$ cat src/rtl/point_bounds_tracker_if.sv
// Pixel stream from the colour-match front end into a bounds tracker.
// master drives frame_start/pix_valid/hcount/vcount/pix_hit; slave receives.
interface point_bounds_tracker_if;
  logic        frame_start;
  logic        pix_valid;
  logic [10:0] hcount;
  logic [10:0] vcount;
  logic        pix_hit;

  modport master (
    output frame_start,
    output pix_valid,
    output hcount,
    output vcount,
    output pix_hit
  );

  modport slave (
    input frame_start,
    input pix_valid,
    input hcount,
    input vcount,
    input pix_hit
  );
endinterface

$ cat src/rtl/point_bounds_tracker.sv
// Per-frame min/max X/Y of matching pixels; publishes {min,max} at frame_start.
// Ports: clk, reset_n, pix (stream slave), hor, vert, found, bounds_valid.
module point_bounds_tracker #(
  parameter int H_ACTIVE = 1024,
  parameter int V_ACTIVE = 768,
  parameter int MIN_HITS = 16
) (
  input  logic                         clk,
  input  logic                         reset_n,
  point_bounds_tracker_if.slave        pix,
  output logic [21:0]                  hor,
  output logic [21:0]                  vert,
  output logic                         found,
  output logic                         bounds_valid
);

  localparam logic [10:0] H_LIM = 11'(H_ACTIVE);
  localparam logic [10:0] V_LIM = 11'(V_ACTIVE);
  localparam logic [19:0] H_MIN = 20'(MIN_HITS);
  localparam logic [19:0] H_SAT = 20'hFFFFF;

  typedef enum logic {
    IDLE,
    ACCUM
  } state_t;

  state_t      state;
  logic [10:0] min_x;
  logic [10:0] max_x;
  logic [10:0] min_y;
  logic [10:0] max_y;
  logic [19:0] hits;
  logic        qual;

  assign qual = pix.pix_valid & pix.pix_hit &
                (pix.hcount < H_LIM) &
                (pix.vcount < V_LIM);

  always_ff @(posedge clk or negedge reset_n) begin
    if (!reset_n) begin
      state        <= IDLE;
      hor          <= '0;
      vert         <= '0;
      found        <= 1'b0;
      bounds_valid <= 1'b0;
      min_x        <= 11'h7FF;
      max_x        <= '0;
      min_y        <= 11'h7FF;
      max_y        <= '0;
      hits         <= '0;
    end else begin
      bounds_valid <= 1'b0;
      unique case (state)
        IDLE: begin
          if (pix.frame_start)
            state <= ACCUM;
        end
        ACCUM: begin
          if (pix.frame_start) begin
            bounds_valid <= 1'b1;
            if (hits >= H_MIN) begin
              hor   <= {min_x, max_x};
              vert  <= {min_y, max_y};
              found <= 1'b1;
            end else begin
              found <= 1'b0;
            end
            // A pixel coinciding with frame_start opens the new frame.
            min_x <= qual ? pix.hcount : 11'h7FF;
            max_x <= qual ? pix.hcount : 11'h000;
            min_y <= qual ? pix.vcount : 11'h7FF;
            max_y <= qual ? pix.vcount : 11'h000;
            hits  <= qual ? 20'd1 : 20'd0;
          end else if (qual) begin
            if (pix.hcount < min_x) min_x <= pix.hcount;
            if (pix.hcount > max_x) max_x <= pix.hcount;
            if (pix.vcount < min_y) min_y <= pix.vcount;
            if (pix.vcount > max_y) max_y <= pix.vcount;
            if (hits != H_SAT) hits <= hits + 20'd1;
          end
        end
        default: state <= IDLE;
      endcase
    end
  end

endmodule
$ cat src/flat_wrapper.sv
// flat-port wrapper written by rule: the top's interface ports become plain ports
module point_bounds_tracker_flat 
#(
  parameter int H_ACTIVE = 1024,
  parameter int V_ACTIVE = 768,
  parameter int MIN_HITS = 16
)
  (clk, reset_n, hor, vert, found, bounds_valid, pix_frame_start, pix_pix_valid, pix_hcount, pix_vcount, pix_pix_hit);
  point_bounds_tracker_if pix_i ();
  input  logic clk;
  input  logic reset_n;
  output logic [21:0] hor;
  output logic [21:0] vert;
  output logic found;
  output logic bounds_valid;
  input wire logic [$bits(pix_i.frame_start)-1:0] pix_frame_start;
  input wire logic [$bits(pix_i.pix_valid)-1:0] pix_pix_valid;
  input wire logic [$bits(pix_i.hcount)-1:0] pix_hcount;
  input wire logic [$bits(pix_i.vcount)-1:0] pix_vcount;
  input wire logic [$bits(pix_i.pix_hit)-1:0] pix_pix_hit;
  assign pix_i.frame_start = pix_frame_start;
  assign pix_i.pix_valid = pix_pix_valid;
  assign pix_i.hcount = pix_hcount;
  assign pix_i.vcount = pix_vcount;
  assign pix_i.pix_hit = pix_pix_hit;
  point_bounds_tracker #(.H_ACTIVE(H_ACTIVE), .V_ACTIVE(V_ACTIVE), .MIN_HITS(MIN_HITS)) u_core (.clk(clk), .reset_n(reset_n), .pix(pix_i), .hor(hor), .vert(vert), .found(found), .bounds_valid(bounds_valid));
endmodule
$ cat config.mk
export PLATFORM = asap7
export DESIGN_NAME = point_bounds_tracker_flat
export DESIGN_NICKNAME = d
export VERILOG_FILES = /design/src/rtl/point_bounds_tracker_if.sv /design/src/rtl/point_bounds_tracker.sv /design/src/flat_wrapper.sv
export SDC_FILE = /design/constraint.sdc
export NUM_CORES = 1
export LEC_CHECK = 0
export BUFFER_PORTS_ARGS = -buffer_cell BUFx2_ASAP7_75t_R
export CAP_MARGIN = 15
export CORE_MARGIN = 0.5
export CORE_UTILIZATION = 45
export CORNER = BC
export CTS_BUF_LIST = BUFx8_ASAP7_75t_R
export CTS_CLUSTER_SIZE = 14
export DETAILED_ROUTE_END_ITERATION = 8
export PLACE_DENSITY = 0.65
export SKIP_LAST_GASP = 1
export SLEW_MARGIN = 25
export SYNTH_ARGS = -nofsm -noshare
export SYNTH_HDL_FRONTEND = slang
export SYNTH_SLANG_ARGS = --single-unit
export TNS_END_PERCENT = 20
$ cat constraint.sdc
# times in ps, capacitances in fF
create_clock -name clk -period 373 [get_ports clk]
set_clock_uncertainty 5 [all_clocks]
set_input_delay 55.95 -clock clk [delete_from_list [all_inputs] [get_ports clk]]
set_output_delay 55.95 -clock clk [all_outputs]
set_load 5 [all_outputs]
# ---- Word level (Yosys, flattened, before mapping)
# Cells that the tools add are included.
dict set report totals {
  output_inout_bits 46
  in_bits 27
  regBits 111
  wordCells 59
}
dict set report op_classes {
  addsub 1
  reduce_logical 13
  order_cmp 7
  n_bitwise 3
  eq_ne 1
  n_mux 24
}
# op count
set ops {}
lappend ops {{$mux 11} 16}
lappend ops {{$mux 20} 3}
lappend ops {{$gt 11x11->1} 2}
lappend ops {{$lt 11x11->1} 2}
lappend ops {{$add 20x1->20 const B} 1}
lappend ops {{$ge 20x5->1 const B} 1}
lappend ops {{$ne 20x20->1 const B} 1}
lappend ops {{$reduce_and 3->1} 6}
lappend ops {{$reduce_bool 2->1} 6}
lappend ops {{$lt 11x10->1 const B} 1}
lappend ops {{$lt 11x11->1 const B} 1}
lappend ops {{$mux 1} 5}
lappend ops {{$and 1x1->1} 3}
lappend ops {{$reduce_and 2->1} 1}

# ---- Longest topological paths before layout
# Gate-level depths: netlist of the first run.
dict set report depth {
  ltp_word 5
  mapped_depth 11
  depth_no_buf 7
}

# ---- Least setup slack after synthesis of the first run
# Ideal clock, no wire load.
dict set report synth_path {
  path_type {register to register}
  startpoint {reg u_core.hits[0]}
  endpoint {reg u_core.hits[8]}
  path_stages_with_launch 12
  arrival_ps 273.1
  synth_period_minus_slack_ps 283.4
  required_time_ps 362.7
  path_buffers 4
  setup_time_ps 5.3
  slack_ps 89.6
  path_cell_list {DFFASRHQNx1 > BUFx6f > OR4x1 > OR5x1 > BUFx3 > OR5x1 > OAI22x1 > OR2x2 > BUFx6f > BUFx12f > OAI21x1 > OA21x2}
}
dict set report synth_between {
  elab_chain_cells 4
  elab_cells_between_ends 7
  cone_classes {add/sub (1); eq/ne (1); mux (3); reduce/logical (2)}
}
# element line_no
set synth_lines {}
lappend synth_lines {{start: declaration} point_bounds_tracker.sv:32} ;# logic [19:0] hits;
lappend synth_lines {{start signal: assignment} point_bounds_tracker.sv:73} ;# hits <= qual ? 20'd1 : 20'd0;
lappend synth_lines {{start signal: assignment} point_bounds_tracker.sv:79} ;# if (hits != H_SAT) hits <= hits + 20'd1;
lappend synth_lines {{$add 20x1->20} point_bounds_tracker.sv:79}
lappend synth_lines {{$mux 20} point_bounds_tracker.sv:79}
lappend synth_lines {{$mux 20} point_bounds_tracker.sv:74} ;# end else if (qual) begin
lappend synth_lines {{$mux 20} point_bounds_tracker.sv:59} ;# if (pix.frame_start) begin
# Several ways; a longest one is shown, not always the timed one. The select of a mux whose other input is x is not followed.
# A chain may end at the register's enable or synchronous reset.

# ---- Worst setup path after layout of the first run
dict set report layout_path {
  startpoint {reg u_core.hits[0]}
  endpoint {reg u_core.hits[18]}
}
# Same word-level chain as after synthesis.

==> metrics.md, run 1 <==
| Metric | Value |
|---|---|
| Share of layout cells above drive strength 1 | 34.9% |
| Psw | 0.000508 W |
| Total GRT Usage | 9.34% |
| Fillers | 1,097 |
| Worst Setup SP | u_core.hits[0]$_DFFE_PN0P_ |
| Top cells by count, synth | 111 x DFFASRHQNx1, 88 x INVx1, 88 x OA21x2, 73 x NAND2x1, 52 x AO21x1 |
| Core Area | 199 um2 |
| Clock buffer depth | 2 |
| Data arrival, critical path | 343 ps |
| Endpoints failing hold | 0 |
| Clk sinks | 111 |
| IO buf count | 72 |
| Vias in the first global route | 5,848 |
| Leakage | 51.5 nW |
| Root buf cell | BUFx8 |
| Post-synth top flop | DFFASRHQNx1 |
| Initial core utilization | 46.1% |
| Hold crit path type | in2async |
| Row count | 52 |
| Avg Inst Size Synth | 0.141 um2 |
| Vias | 6,351 |
| R2R Path Start | u_core.hits[0]$_DFFE_PN0P_ |
| Vias per cell | 6.92 |
| Diode count | 0 |
| Final setup violation count | 0 |
| GPL Wtd Cong | 0.540 |
| Most common cell in the synthesized netlist | DFFASRHQNx1 |
| Final wirelength | 1720 um |
| Synth unique cells | 36 |
| Reg area | 42.1 um2 |
| # resized after CTS | 0 |
| CTS tree | done |
| First-pass GRT wire length | 2820 um |
| Cell total after placement | 903 |
| Hold buffers post-CTS | 0 |
| Pin count of the biggest net entering global routing | 51 |
| RSZ-0062 raised after global routing | false |
| Sequential share of the synthesized area | 45.8% |
| Global route overflow | 0 |
| Syn. warnings | 1 |
| Setup TNS | 0 ps |
| Final period utilization | 83.4% |
| Asr flop ratio synth | 100% |
| Pwr dens | 13,100 nW/um2 |
| CTS Buf Count | 9 |
| Pint | 0.000864 W |
| Hpwl dp | 1240 um |
| Kind of end point of the critical path | register |
| Die width | 15.3 um |
| Area taken by multi-input logic gates | 42.5 um2 |
| Relative slew slack | 61.1% |
| Total power | 0.00137 W |
| Die Span Y | 15.3 um |
| Critical path class | reg2reg |
| Tmin final | 311 ps |
| Layout area overhead | 13.9% |
| IO Count | 73 |
| Fmax | 3.21 GHz |
| Yosys top cell area share | 45.8% |
| DRT antenna net count | 0 |
| # Post-CTS Setup Buffers | 0 |
| Final Core Density | 52.5% |
| Critical Path Fanout Max | 16 |
| Startpoint Class | register |
| Peak VDD IR | 3.04 mV |
| Combinational power share | 36.7% |
| Netlist Area Pre-Place | 91.9 um2 |
| Clock latency on the worst-skew pair | 43 ps |
| Slew Viols, Final | 0 |
| Nets | 837 |
| Non-filler cells, final | 918 |
| #FFs+latches synth | 111 |
| Wire per inst | 1.88 um |
| Outcome | finished, final reports clean |
| Clock power share | 20.5% |
| Detailed-route DRC error count | 0 |
| First-pass DRT Iterations | 4 |
| Max-cap violation count | 0 |
| H-tree Lvls | 3 |
| Initial detailed-routing violation count | 184 |
| Synth Instances | 650 |
| Top cells by area, synth | DFFASRHQNx1 46%, OA21x2 9.8%, NAND2x1 6.9%, AO21x1 4.9%, OA211x2 4.9% |
| Flop pwr share | 42.8% |
| CTS clk-pin slew, worst paths | 16 ps |
| Sw frac | 37.0% |
| Most area-hungry cell type in the Yosys netlist | DFFASRHQNx1 |
| Worst slew pin tran | 124 ps |
| Crit path required time | 405 ps |
| Die area | 234 um2 |
logic make-up (layout without fill, tap and decap cells):
family / after synthesis / in the layout / share of synthesized area [%]
AO/OA/AOI/OAI: 229 / 229 / 27.1
AND/OR/NAND/NOR: 154 / 154 / 15.1
buffers and inverters: 131 / 185 / 7.98
flip-flops: 111 / 111 / 45.8
XOR/XNOR: 17 / 17 / 2.97
adder cells (fa/ha/maj): 7 / 7 / 0.999
other: 1 / 111 / 0.0476
worst max-delay path, cell delays in order (launching register included):
cell and delay (ps):
DFFASRHQNx1 61, OR4x1 43, OR5x1 54, OR5x1 48, OAI22x1 16, OR2x2 42, OA21x2 26, NOR2x1 7
cell type report:
type	instances	share of cell area, %
clock buffer	10	1.67
clock inverter	5	0.376
inverter	88	3.67
multi-input combinational	407	40.5
sequential	111	40.2
tap	104	2.90
tie	111	4.64
timing repair buffer	82	6.03
flip-flops by register name, indices dropped and copies added, names as in the netlist:
signal	flops
u_core.hor	22
u_core.state	1
u_core.max_x	11
u_core.min_x	11
u_core.max_y	11
u_core.min_y	11
u_core.hits	20
u_core.bounds_valid	1
u_core.found	1
u_core.vert	22
through the flow:
step | hold WS [ps] | worst slack, ps | area (um2)
CTS | 28.1 | 61.7 | 105
floorplan | 25.2 | 89.6 | 96.7
global route | 29.5 | 55.0 | 105
global placement | 38.8 | 71.3 | 103
detailed placement | 38.7 | 64.8 | 103
finish | 26.5 | 61.8 | 105
power by group through the flow:
stage	logic [W]	clock network (W)	registers (W)
CTS	0.000506	0.000285	0.000588
global route	0.000527	0.000297	0.000593
finish	0.000504	0.000281	0.000587
detailed placement	0.000505	0	0.000597
floorplan	0.000420	0	0.000579
global placement	0.000500	0	0.000595
layer usage:
| metal | wire, um | part of all wire (%) | vias to the layer above | GRT usage [%] |
|---|---|---|---|---|
| M5 | 46 | 2.7 | 0 | 2.43 |
| M1 | - | - | 2408 | - |
| M3 | 854 | 50 | 270 | 18.8 |
| M2 | 708 | 41 | 3614 | 23.1 |
| M6 | 0 | 0 | 0 | 0 |
| M4 | 114 | 6.6 | 59 | 1.51 |
| M7 | 0 | 0 | - | 0 |
cell usage in the layout, fill, tap and decap left out, types with 2 or more instances in the layout:
cell / instances
DFFASRHQNx1: 111
TIEHIx1: 111
INVx1: 88
OA21x2: 88
NAND2x1: 73
BUFx2: 71
AO21x1: 52
OA211x2: 39
OR3x1: 24
OAI21x1: 20
XOR2x2: 15
AND2x2: 14
OR2x2: 14
NOR2x1: 10
BUFx8: 10
AO22x1: 8
BUFx3: 8
MAJx2: 7
AND4x1: 5
OR4x1: 5
AO221x1: 5
OA22x2: 4
AND5x1: 4
OAI22x1: 3
OR5x1: 3
AOI21x1: 3
BUFx6f: 3
XNOR2x2: 2
OA221x2: 2
INVx5: 2
INVx2: 2
path summary, 6_finish.rpt:
| path | endpoint | slack (ps) | cells past startpoint |
|---|---|---|---|
| worst max-delay path | u_core.hits[18]$_DFFE_PN0P_ | 62 | 7 |
| worst min-delay path | u_core.vert[19]$_DFFE_PN0P_ | 27 | 1 |
| worst max register to register | u_core.hits[18]$_DFFE_PN0P_ | 62 | 7 |
| worst min register to register | u_core.hits[19]$_DFFE_PN0P_ | 40 | 1 |
| max in group asynchronous | u_core.min_x[1]$_DFFE_PN1P_ | 248 | 2 |
| min in group clk | u_core.min_y[3]$_DFFE_PN1P_ | 35 | 2 |
(Power assumes the default switching activity.)
==> run 2: changes to the inputs <==
clock period = 325 ps   (was 373 ps; I/O delays follow)
==> metrics.md, run 2 (synthesis results as in run 1) <==
| Metric | Value |
|---|---|
| H-tree Lvls | 3 (unchanged) |
| Diode count | 0 (unchanged) |
| Row count | 52 (unchanged) |
| Fmax | 3.43 GHz (+6.8%) |
| Outcome | finished, final reports clean |
| Die width | 15.3 um (unchanged) |
| CTS Buf Count | 9 (unchanged) |
| Vias | 6,375 (+0.38%) |
| Hpwl dp | 1240 um (+0.43%) |
| Setup TNS | 0 ps (unchanged) |
| Vias in the first global route | 5,848 (unchanged) |
| Pin count of the biggest net entering global routing | 55 (+7.8%) |
| # Post-CTS Setup Buffers | 0 (unchanged) |
| Nets | 841 (+0.48%) |
| Critical Path Fanout Max | 8 (-8) |
| Peak VDD IR | 3.39 mV (+11%) |
| Startpoint Class | register |
| Family with the most delay on the worst path | simple AND/OR/NAND/NOR gates |
| Initial detailed-routing violation count | 174 (-5.4%) |
| Clock buffer depth | 2 (unchanged) |
| Worst slew pin tran | 166 ps (+42.0 ps) |
| Total GRT Usage | 9.25% (-0.085 points) |
| DRT antenna net count | 0 (unchanged) |
| Crit path required time | 349 ps (-56 ps) |
| CP max stage cell | DFFASRHQNx1 |
| Global route overflow | 0 (unchanged) |
| Final wirelength | 1740 um (+0.81%) |
| Commonest non-fill, non-tap cells in the layout | 111 x DFFASRHQNx1, 111 x TIEHIx1, 89 x INVx1 |
| Final setup violation count | 0 (unchanged) |
| Core Area | 199 um2 (unchanged) |
| Hold crit path type | in2async |
| # resized after CTS | 0 (unchanged) |
| Layout area overhead | 14.5% |
| CTS tree | done |
| Critical path class | reg2reg |
| Final period utilization | 89.6% (+6.2 points) |
| Share of layout cells above drive strength 1 | 35.2% (+0.28 points) |
| Die Span Y | 15.3 um (unchanged) |
| Root buf cell | BUFx8 |
| Hold buffers post-CTS | 0 (unchanged) |
| Leakage | 52.0 nW (+0.93%) |
| Final Core Density | 52.8% (+0.25 points) |
| Pwr dens | 15,100 nW/um2 (+15%) |
| Crit path buf inv count | 1 (+1) |
| First-pass GRT wire length | 2780 um (-1.5%) |
| Cell total after placement | 907 (+0.44%) |
| Critical path's largest stage delay | 60 ps (about the same) |
| IO Count | 73 (unchanged) |
| Wire per inst | 1.88 um (+0.27%) |
| Slew Viols, Final | 0 (unchanged) |
| Clk sinks | 111 (unchanged) |
| GPL Wtd Cong | 0.544 (+0.69%) |
| Most frequent CP cell | OR4x1 |
| Data arrival, critical path | 315 ps (-27 ps) |
| Vias per cell | 6.91 (-0.17%) |
| First-pass DRT Iterations | 3 (-1) |
| Relative slew slack | 48.0% (-13 points) |
| Clock latency on the worst-skew pair | 43 ps (about the same) |
| Max-cap violation count | 0 (unchanged) |
| Endpoints failing hold | 0 (unchanged) |
| RSZ-0062 raised after global routing | false |
| Initial core utilization | 46.1% (unchanged) |
| Tmin final | 291 ps (-19.9 ps) |
| Kind of end point of the critical path | register |
| CTS clk-pin slew, worst paths | 16 ps (about the same) |
| IO buf count | 72 (unchanged) |
| Crit-path cells | OR4x1 -> OR5x1 -> BUFx3 -> OR4x1 -> OR2x2 -> OR4x1 -> NAND2x1 -> AND2x2 |
| Non-filler cells, final | 923 (+0.54%) |
| Detailed-route DRC error count | 0 (unchanged) |
| Top flop regs | u_core.hor (22), u_core.vert (22), u_core.hits (20) |
| Die area | 234 um2 (unchanged) |
==> run 2: cell types whose count changed in the layout (fill, tap and decap cells not counted) <==
cell	previous run	this run
BUFx3	8	10
BUFx6f	3	5
INVx4	0	1
INVx5	2	1
INVx1	88	89
==> run 2: power breakdown <==
part | internal [W] | leakage, nW | total [W] | switching, W
clock | 0.000148 | 1.80 | 0.000326 | 0.000178
sequential | 0.000579 | 13.0 | 0.000673 | 0.0000944
combinational | 0.000271 | 37.1 | 0.000586 | 0.000316
total | 0.000997 | 52.0 | 0.00159 | 0.000588
==> run 2: final cells by class <==
cell class                 count  area [um2]
clock inverter                 6       0.423
fill                        1038        94.2
tap                          104        3.03
multi-input combinational    407        42.5
inverter                      88        3.85
sequential                   111        42.1
timing repair buffer          86        6.78
tie                          111        4.86
clock buffer                  10        1.75
==> run 2: routing by layer <==
metal	global-route usage, %	up-vias	wire length (um)
M4	1.71	60	110
M7	0	-	0
M3	18.6	314	864
M1	-	2417	-
M6	0	0	0
M5	2.74	0	57
M2	22.4	3584	704
==> run 2: stage by stage <==
| stage | total power, W | hold slack [ps] | setup slack (ps) | area, um2 |
|---|---|---|---|---|
| 4_1_cts | 0.00159 | 25.8 | 35.2 | 105 |
| 3_3_place_gp | 0.00126 | 38.2 | 37.2 | 103 |
| 3_5_place_dp | 0.00127 | 38.3 | 35.2 | 103 |
| 6_report | 0.00159 | 23.4 | 33.7 | 105 |
| 5_1_grt | 0.00164 | 24.9 | 27.1 | 105 |
| 2_1_floorplan | 0.00115 | 18.0 | 41.6 | 96.7 |
==> run 2: path summary, 6_finish.rpt <==
check                                              end  depth (start not counted)                        start  slack (ps)
max                        u_core.hits[13]$_DFFE_PN0P_                          8   u_core.hits[0]$_DFFE_PN0P_          34
min                        u_core.vert[19]$_DFFE_PN0P_                          1                      reset_n          23
max reg2reg                u_core.hits[13]$_DFFE_PN0P_                          8   u_core.hits[0]$_DFFE_PN0P_          34
min reg2reg                u_core.hits[19]$_DFFE_PN0P_                          1  u_core.hits[19]$_DFFE_PN0P_          39
max in group asynchronous  u_core.max_y[6]$_DFFE_PN0P_                          2                      reset_n         206
min in group clk           u_core.min_y[0]$_DFFE_PN1P_                          2                pix_vcount[0]          28
==> run 3: changes to the inputs <==
PLACE_DENSITY = 0.69   (was 0.65)
SLEW_MARGIN = default   (was 25)
clock period = 280 ps   (was 325 ps; I/O delays follow)
==> metrics.md, run 3 (synthesis results as in run 1) <==
| Metric | Value |
|---|---|
| IO buf count | 72 (unchanged) |
| Placed Area | 104 um2 (+0.85%) |
| Die Span Y | 15.3 um (unchanged) |
| Row count | 52 (unchanged) |
| Detailed-route DRC error count | 0 (unchanged) |
| Pin count of the biggest net entering global routing | 72 (+31%) |
| Initial detailed-routing violation count | 147 (-16%) |
| Hpwl dp | 1270 um (+2.2%) |
| Crit-path cells | OR4x1 -> OR5x1 -> OR5x1 -> OAI22x1 -> OR2x4 -> OA21x2 -> NOR2x1 |
| WP depth | 7 (-1) |
| R2r worst-path depth | 7 (-1) |
| Clock latency on the worst-skew pair | 43 ps (about the same) |
| IO Count | 73 (unchanged) |
| Worst r2r dst | u_core.hits[18]$_DFFE_PN0P_ |
| CP max stage cell | DFFASRHQNx1 |
| H-tree Lvls | 3 (unchanged) |
| Most frequent CP cell | OR5x1 |
| Critical path's largest stage delay | 50 ps (-11 ps) |
| Top flop regs | u_core.hor (22), u_core.vert (22), u_core.hits (20) |
| Clk sinks | 111 (unchanged) |
| Final instance area | 106 um2 (+1.0%) |
| Worst Setup SP | u_core.hits[3]$_DFFE_PN0P_ |
| Core Area | 199 um2 (unchanged) |
| Reg area | 42.1 um2 (unchanged) |
| GPL Wtd Cong | 0.546 (+0.40%) |
| Area taken by multi-input logic gates | 42.5 um2 (about the same) |
| Total power | 0.00185 W (+17%) |
| Diode count | 0 (unchanged) |
| Final period utilization | 96.8% (+7.2 points) |
| R2R Path Start | u_core.hits[3]$_DFFE_PN0P_ |
| DRT antenna net count | 0 (unchanged) |
| Clock buffer depth | 2 (unchanged) |
| Hold crit path type | in2async |
| RSZ-0062 raised after global routing | false |
| Relative slew slack | 64.2% (+16 points) |
| Die area | 234 um2 (unchanged) |
| CTS clk-pin slew, worst paths | 15 ps (about the same) |
| Crit path buf inv count | 0 (-1) |
| Critical Path Fanout Max | 16 (+8) |
| Hold buffers post-CTS | 0 (unchanged) |
| Max-cap violation count | 0 (unchanged) |
| Pwr dens | 17,400 nW/um2 (+16%) |
| Place WS | 2.91 ps (-32.3 ps) |
| Final Core Density | 53.3% (+0.54 points) |
| Vias in the first global route | 6,079 (+4.0%) |
| Die width | 15.3 um (unchanged) |
| Outcome | finished, final reports clean |
| First-pass GRT wire length | 2860 um (+2.9%) |
| Wire per inst | 1.88 um (+0.13%) |
| Root buf cell | BUFx8 |
| Endpoints failing hold | 0 (unchanged) |
| Commonest non-fill, non-tap cells in the layout | 111 x DFFASRHQNx1, 111 x TIEHIx1, 88 x INVx1, 88 x OA21x2, 73 x NAND2x1 |
| Slew Viols, Final | 0 (unchanged) |
| Startpoint Class | register |
| Crit path required time | 312 ps (-37 ps) |
| Fillers | 1,044 (+0.58%) |
| CP endpoint | u_core.hits[18]$_DFFE_PN0P_ |
| Final wirelength | 1760 um (+1.3%) |
| Data arrival, critical path | 303 ps (-13 ps) |
| Final setup violation count | 0 (unchanged) |
| Critical path class | reg2reg |
| Worst setup margin | 8.89 ps (-24.8 ps) |
| Vias | 6,569 (+3.0%) |
| Share of layout cells above drive strength 1 | 36.1% (+0.98 points) |
| # resized after CTS | 1 (+1) |
| Worst slew pin tran | 115 ps (-51.9 ps) |
| CTS tree | done |
| # Post-CTS Setup Buffers | 0 (unchanged) |
| Leakage | 53.2 nW (+2.3%) |
| Setup slack, reg-to-reg | 9 ps (-25 ps) |
| Layout area overhead | 15.7% |
| First-pass DRT Iterations | 4 (+1) |
| Vias per cell | 7.03 (+1.8%) |
| Family with the most delay on the worst path | simple AND/OR/NAND/NOR gates |
| Kind of end point of the critical path | register |
| Tmin final | 271 ps (-20.2 ps) |
| Fin Hold WS | 11.4 ps (-12.0 ps) |
| Global route overflow | 0 (unchanged) |
| Nets | 853 (+1.4%) |
| Fmax | 3.69 GHz (+7.5%) |
| Total GRT Usage | 9.47% (+0.22 points) |
| Initial core utilization | 46.1% (unchanged) |
| CTS Buf Count | 9 (unchanged) |
| Peak VDD IR | 4.18 mV (+23%) |
## run 3: cell count changes in the layout (fill, tap and decap cells not counted)
cell	before	now
BUFx3	10	25
BUFx6f	5	2
CKINVDCx5p33	0	1
INVx1	89	88
INVx5	1	0
OR2x2	14	13
OR2x4	0	1
## run 3: per-layer routing
metal | vias to the layer above | share of wire (%) | wire length [um] | global-route usage [%]
M3 | 362 | 51 | 901 | 19.8
M4 | 63 | 7.6 | 134 | 1.71
M5 | 0 | 3.3 | 58 | 2.77
M6 | 0 | 0 | 0 | 0
M1 | 2440 | - | - | -
M7 | - | 0 | 0 | 0
M2 | 3704 | 38 | 666 | 22.0
## run 3: worst min-delay path by stage
stage	to	slack, ps	start
after global routing	u_core.vert[17]$_DFFE_PN0P_	14	reset_n
after floorplan	u_core.min_x[0]$_DFFE_PN1P_	11	reset_n
after detailed placement	u_core.hits[19]$_DFFE_PN0P_	39	u_core.hits[19]$_DFFE_PN0P_
after CTS	u_core.vert[21]$_DFFE_PN0P_	15	reset_n
after global placement	u_core.hits[19]$_DFFE_PN0P_	38	u_core.hits[19]$_DFFE_PN0P_
final	u_core.vert[21]$_DFFE_PN0P_	11	reset_n
## run 3: area by class of cell
class / count / share of cell area, %
Multi-Input combinational cell: 407 / 40.0
Sequential cell: 111 / 39.6
Timing Repair Buffer: 98 / 7.20
Tie cell: 111 / 4.57
Inverter: 88 / 3.62
Tap cell: 104 / 2.85
Clock buffer: 10 / 1.65
Clock inverter: 5 / 0.562
## run 3: power breakdown
part / leakage [nW] / switching [W] / total, W / internal, W
clock: 1.80 / 0.000205 / 0.000377 / 0.000172
sequential: 13.0 / 0.0000961 / 0.000767 / 0.000671
combinational: 38.3 / 0.000384 / 0.000706 / 0.000322
total: 53.2 / 0.000685 / 0.00185 / 0.00116
## run 3: per-stage QoR
step	instances	setup TNS (ps)
2_1_floorplan	760	-30.2
3_3_place_gp	919	0
3_5_place_dp	919	0
4_1_cts	934	0
5_1_grt	934	0
6_report	934	0
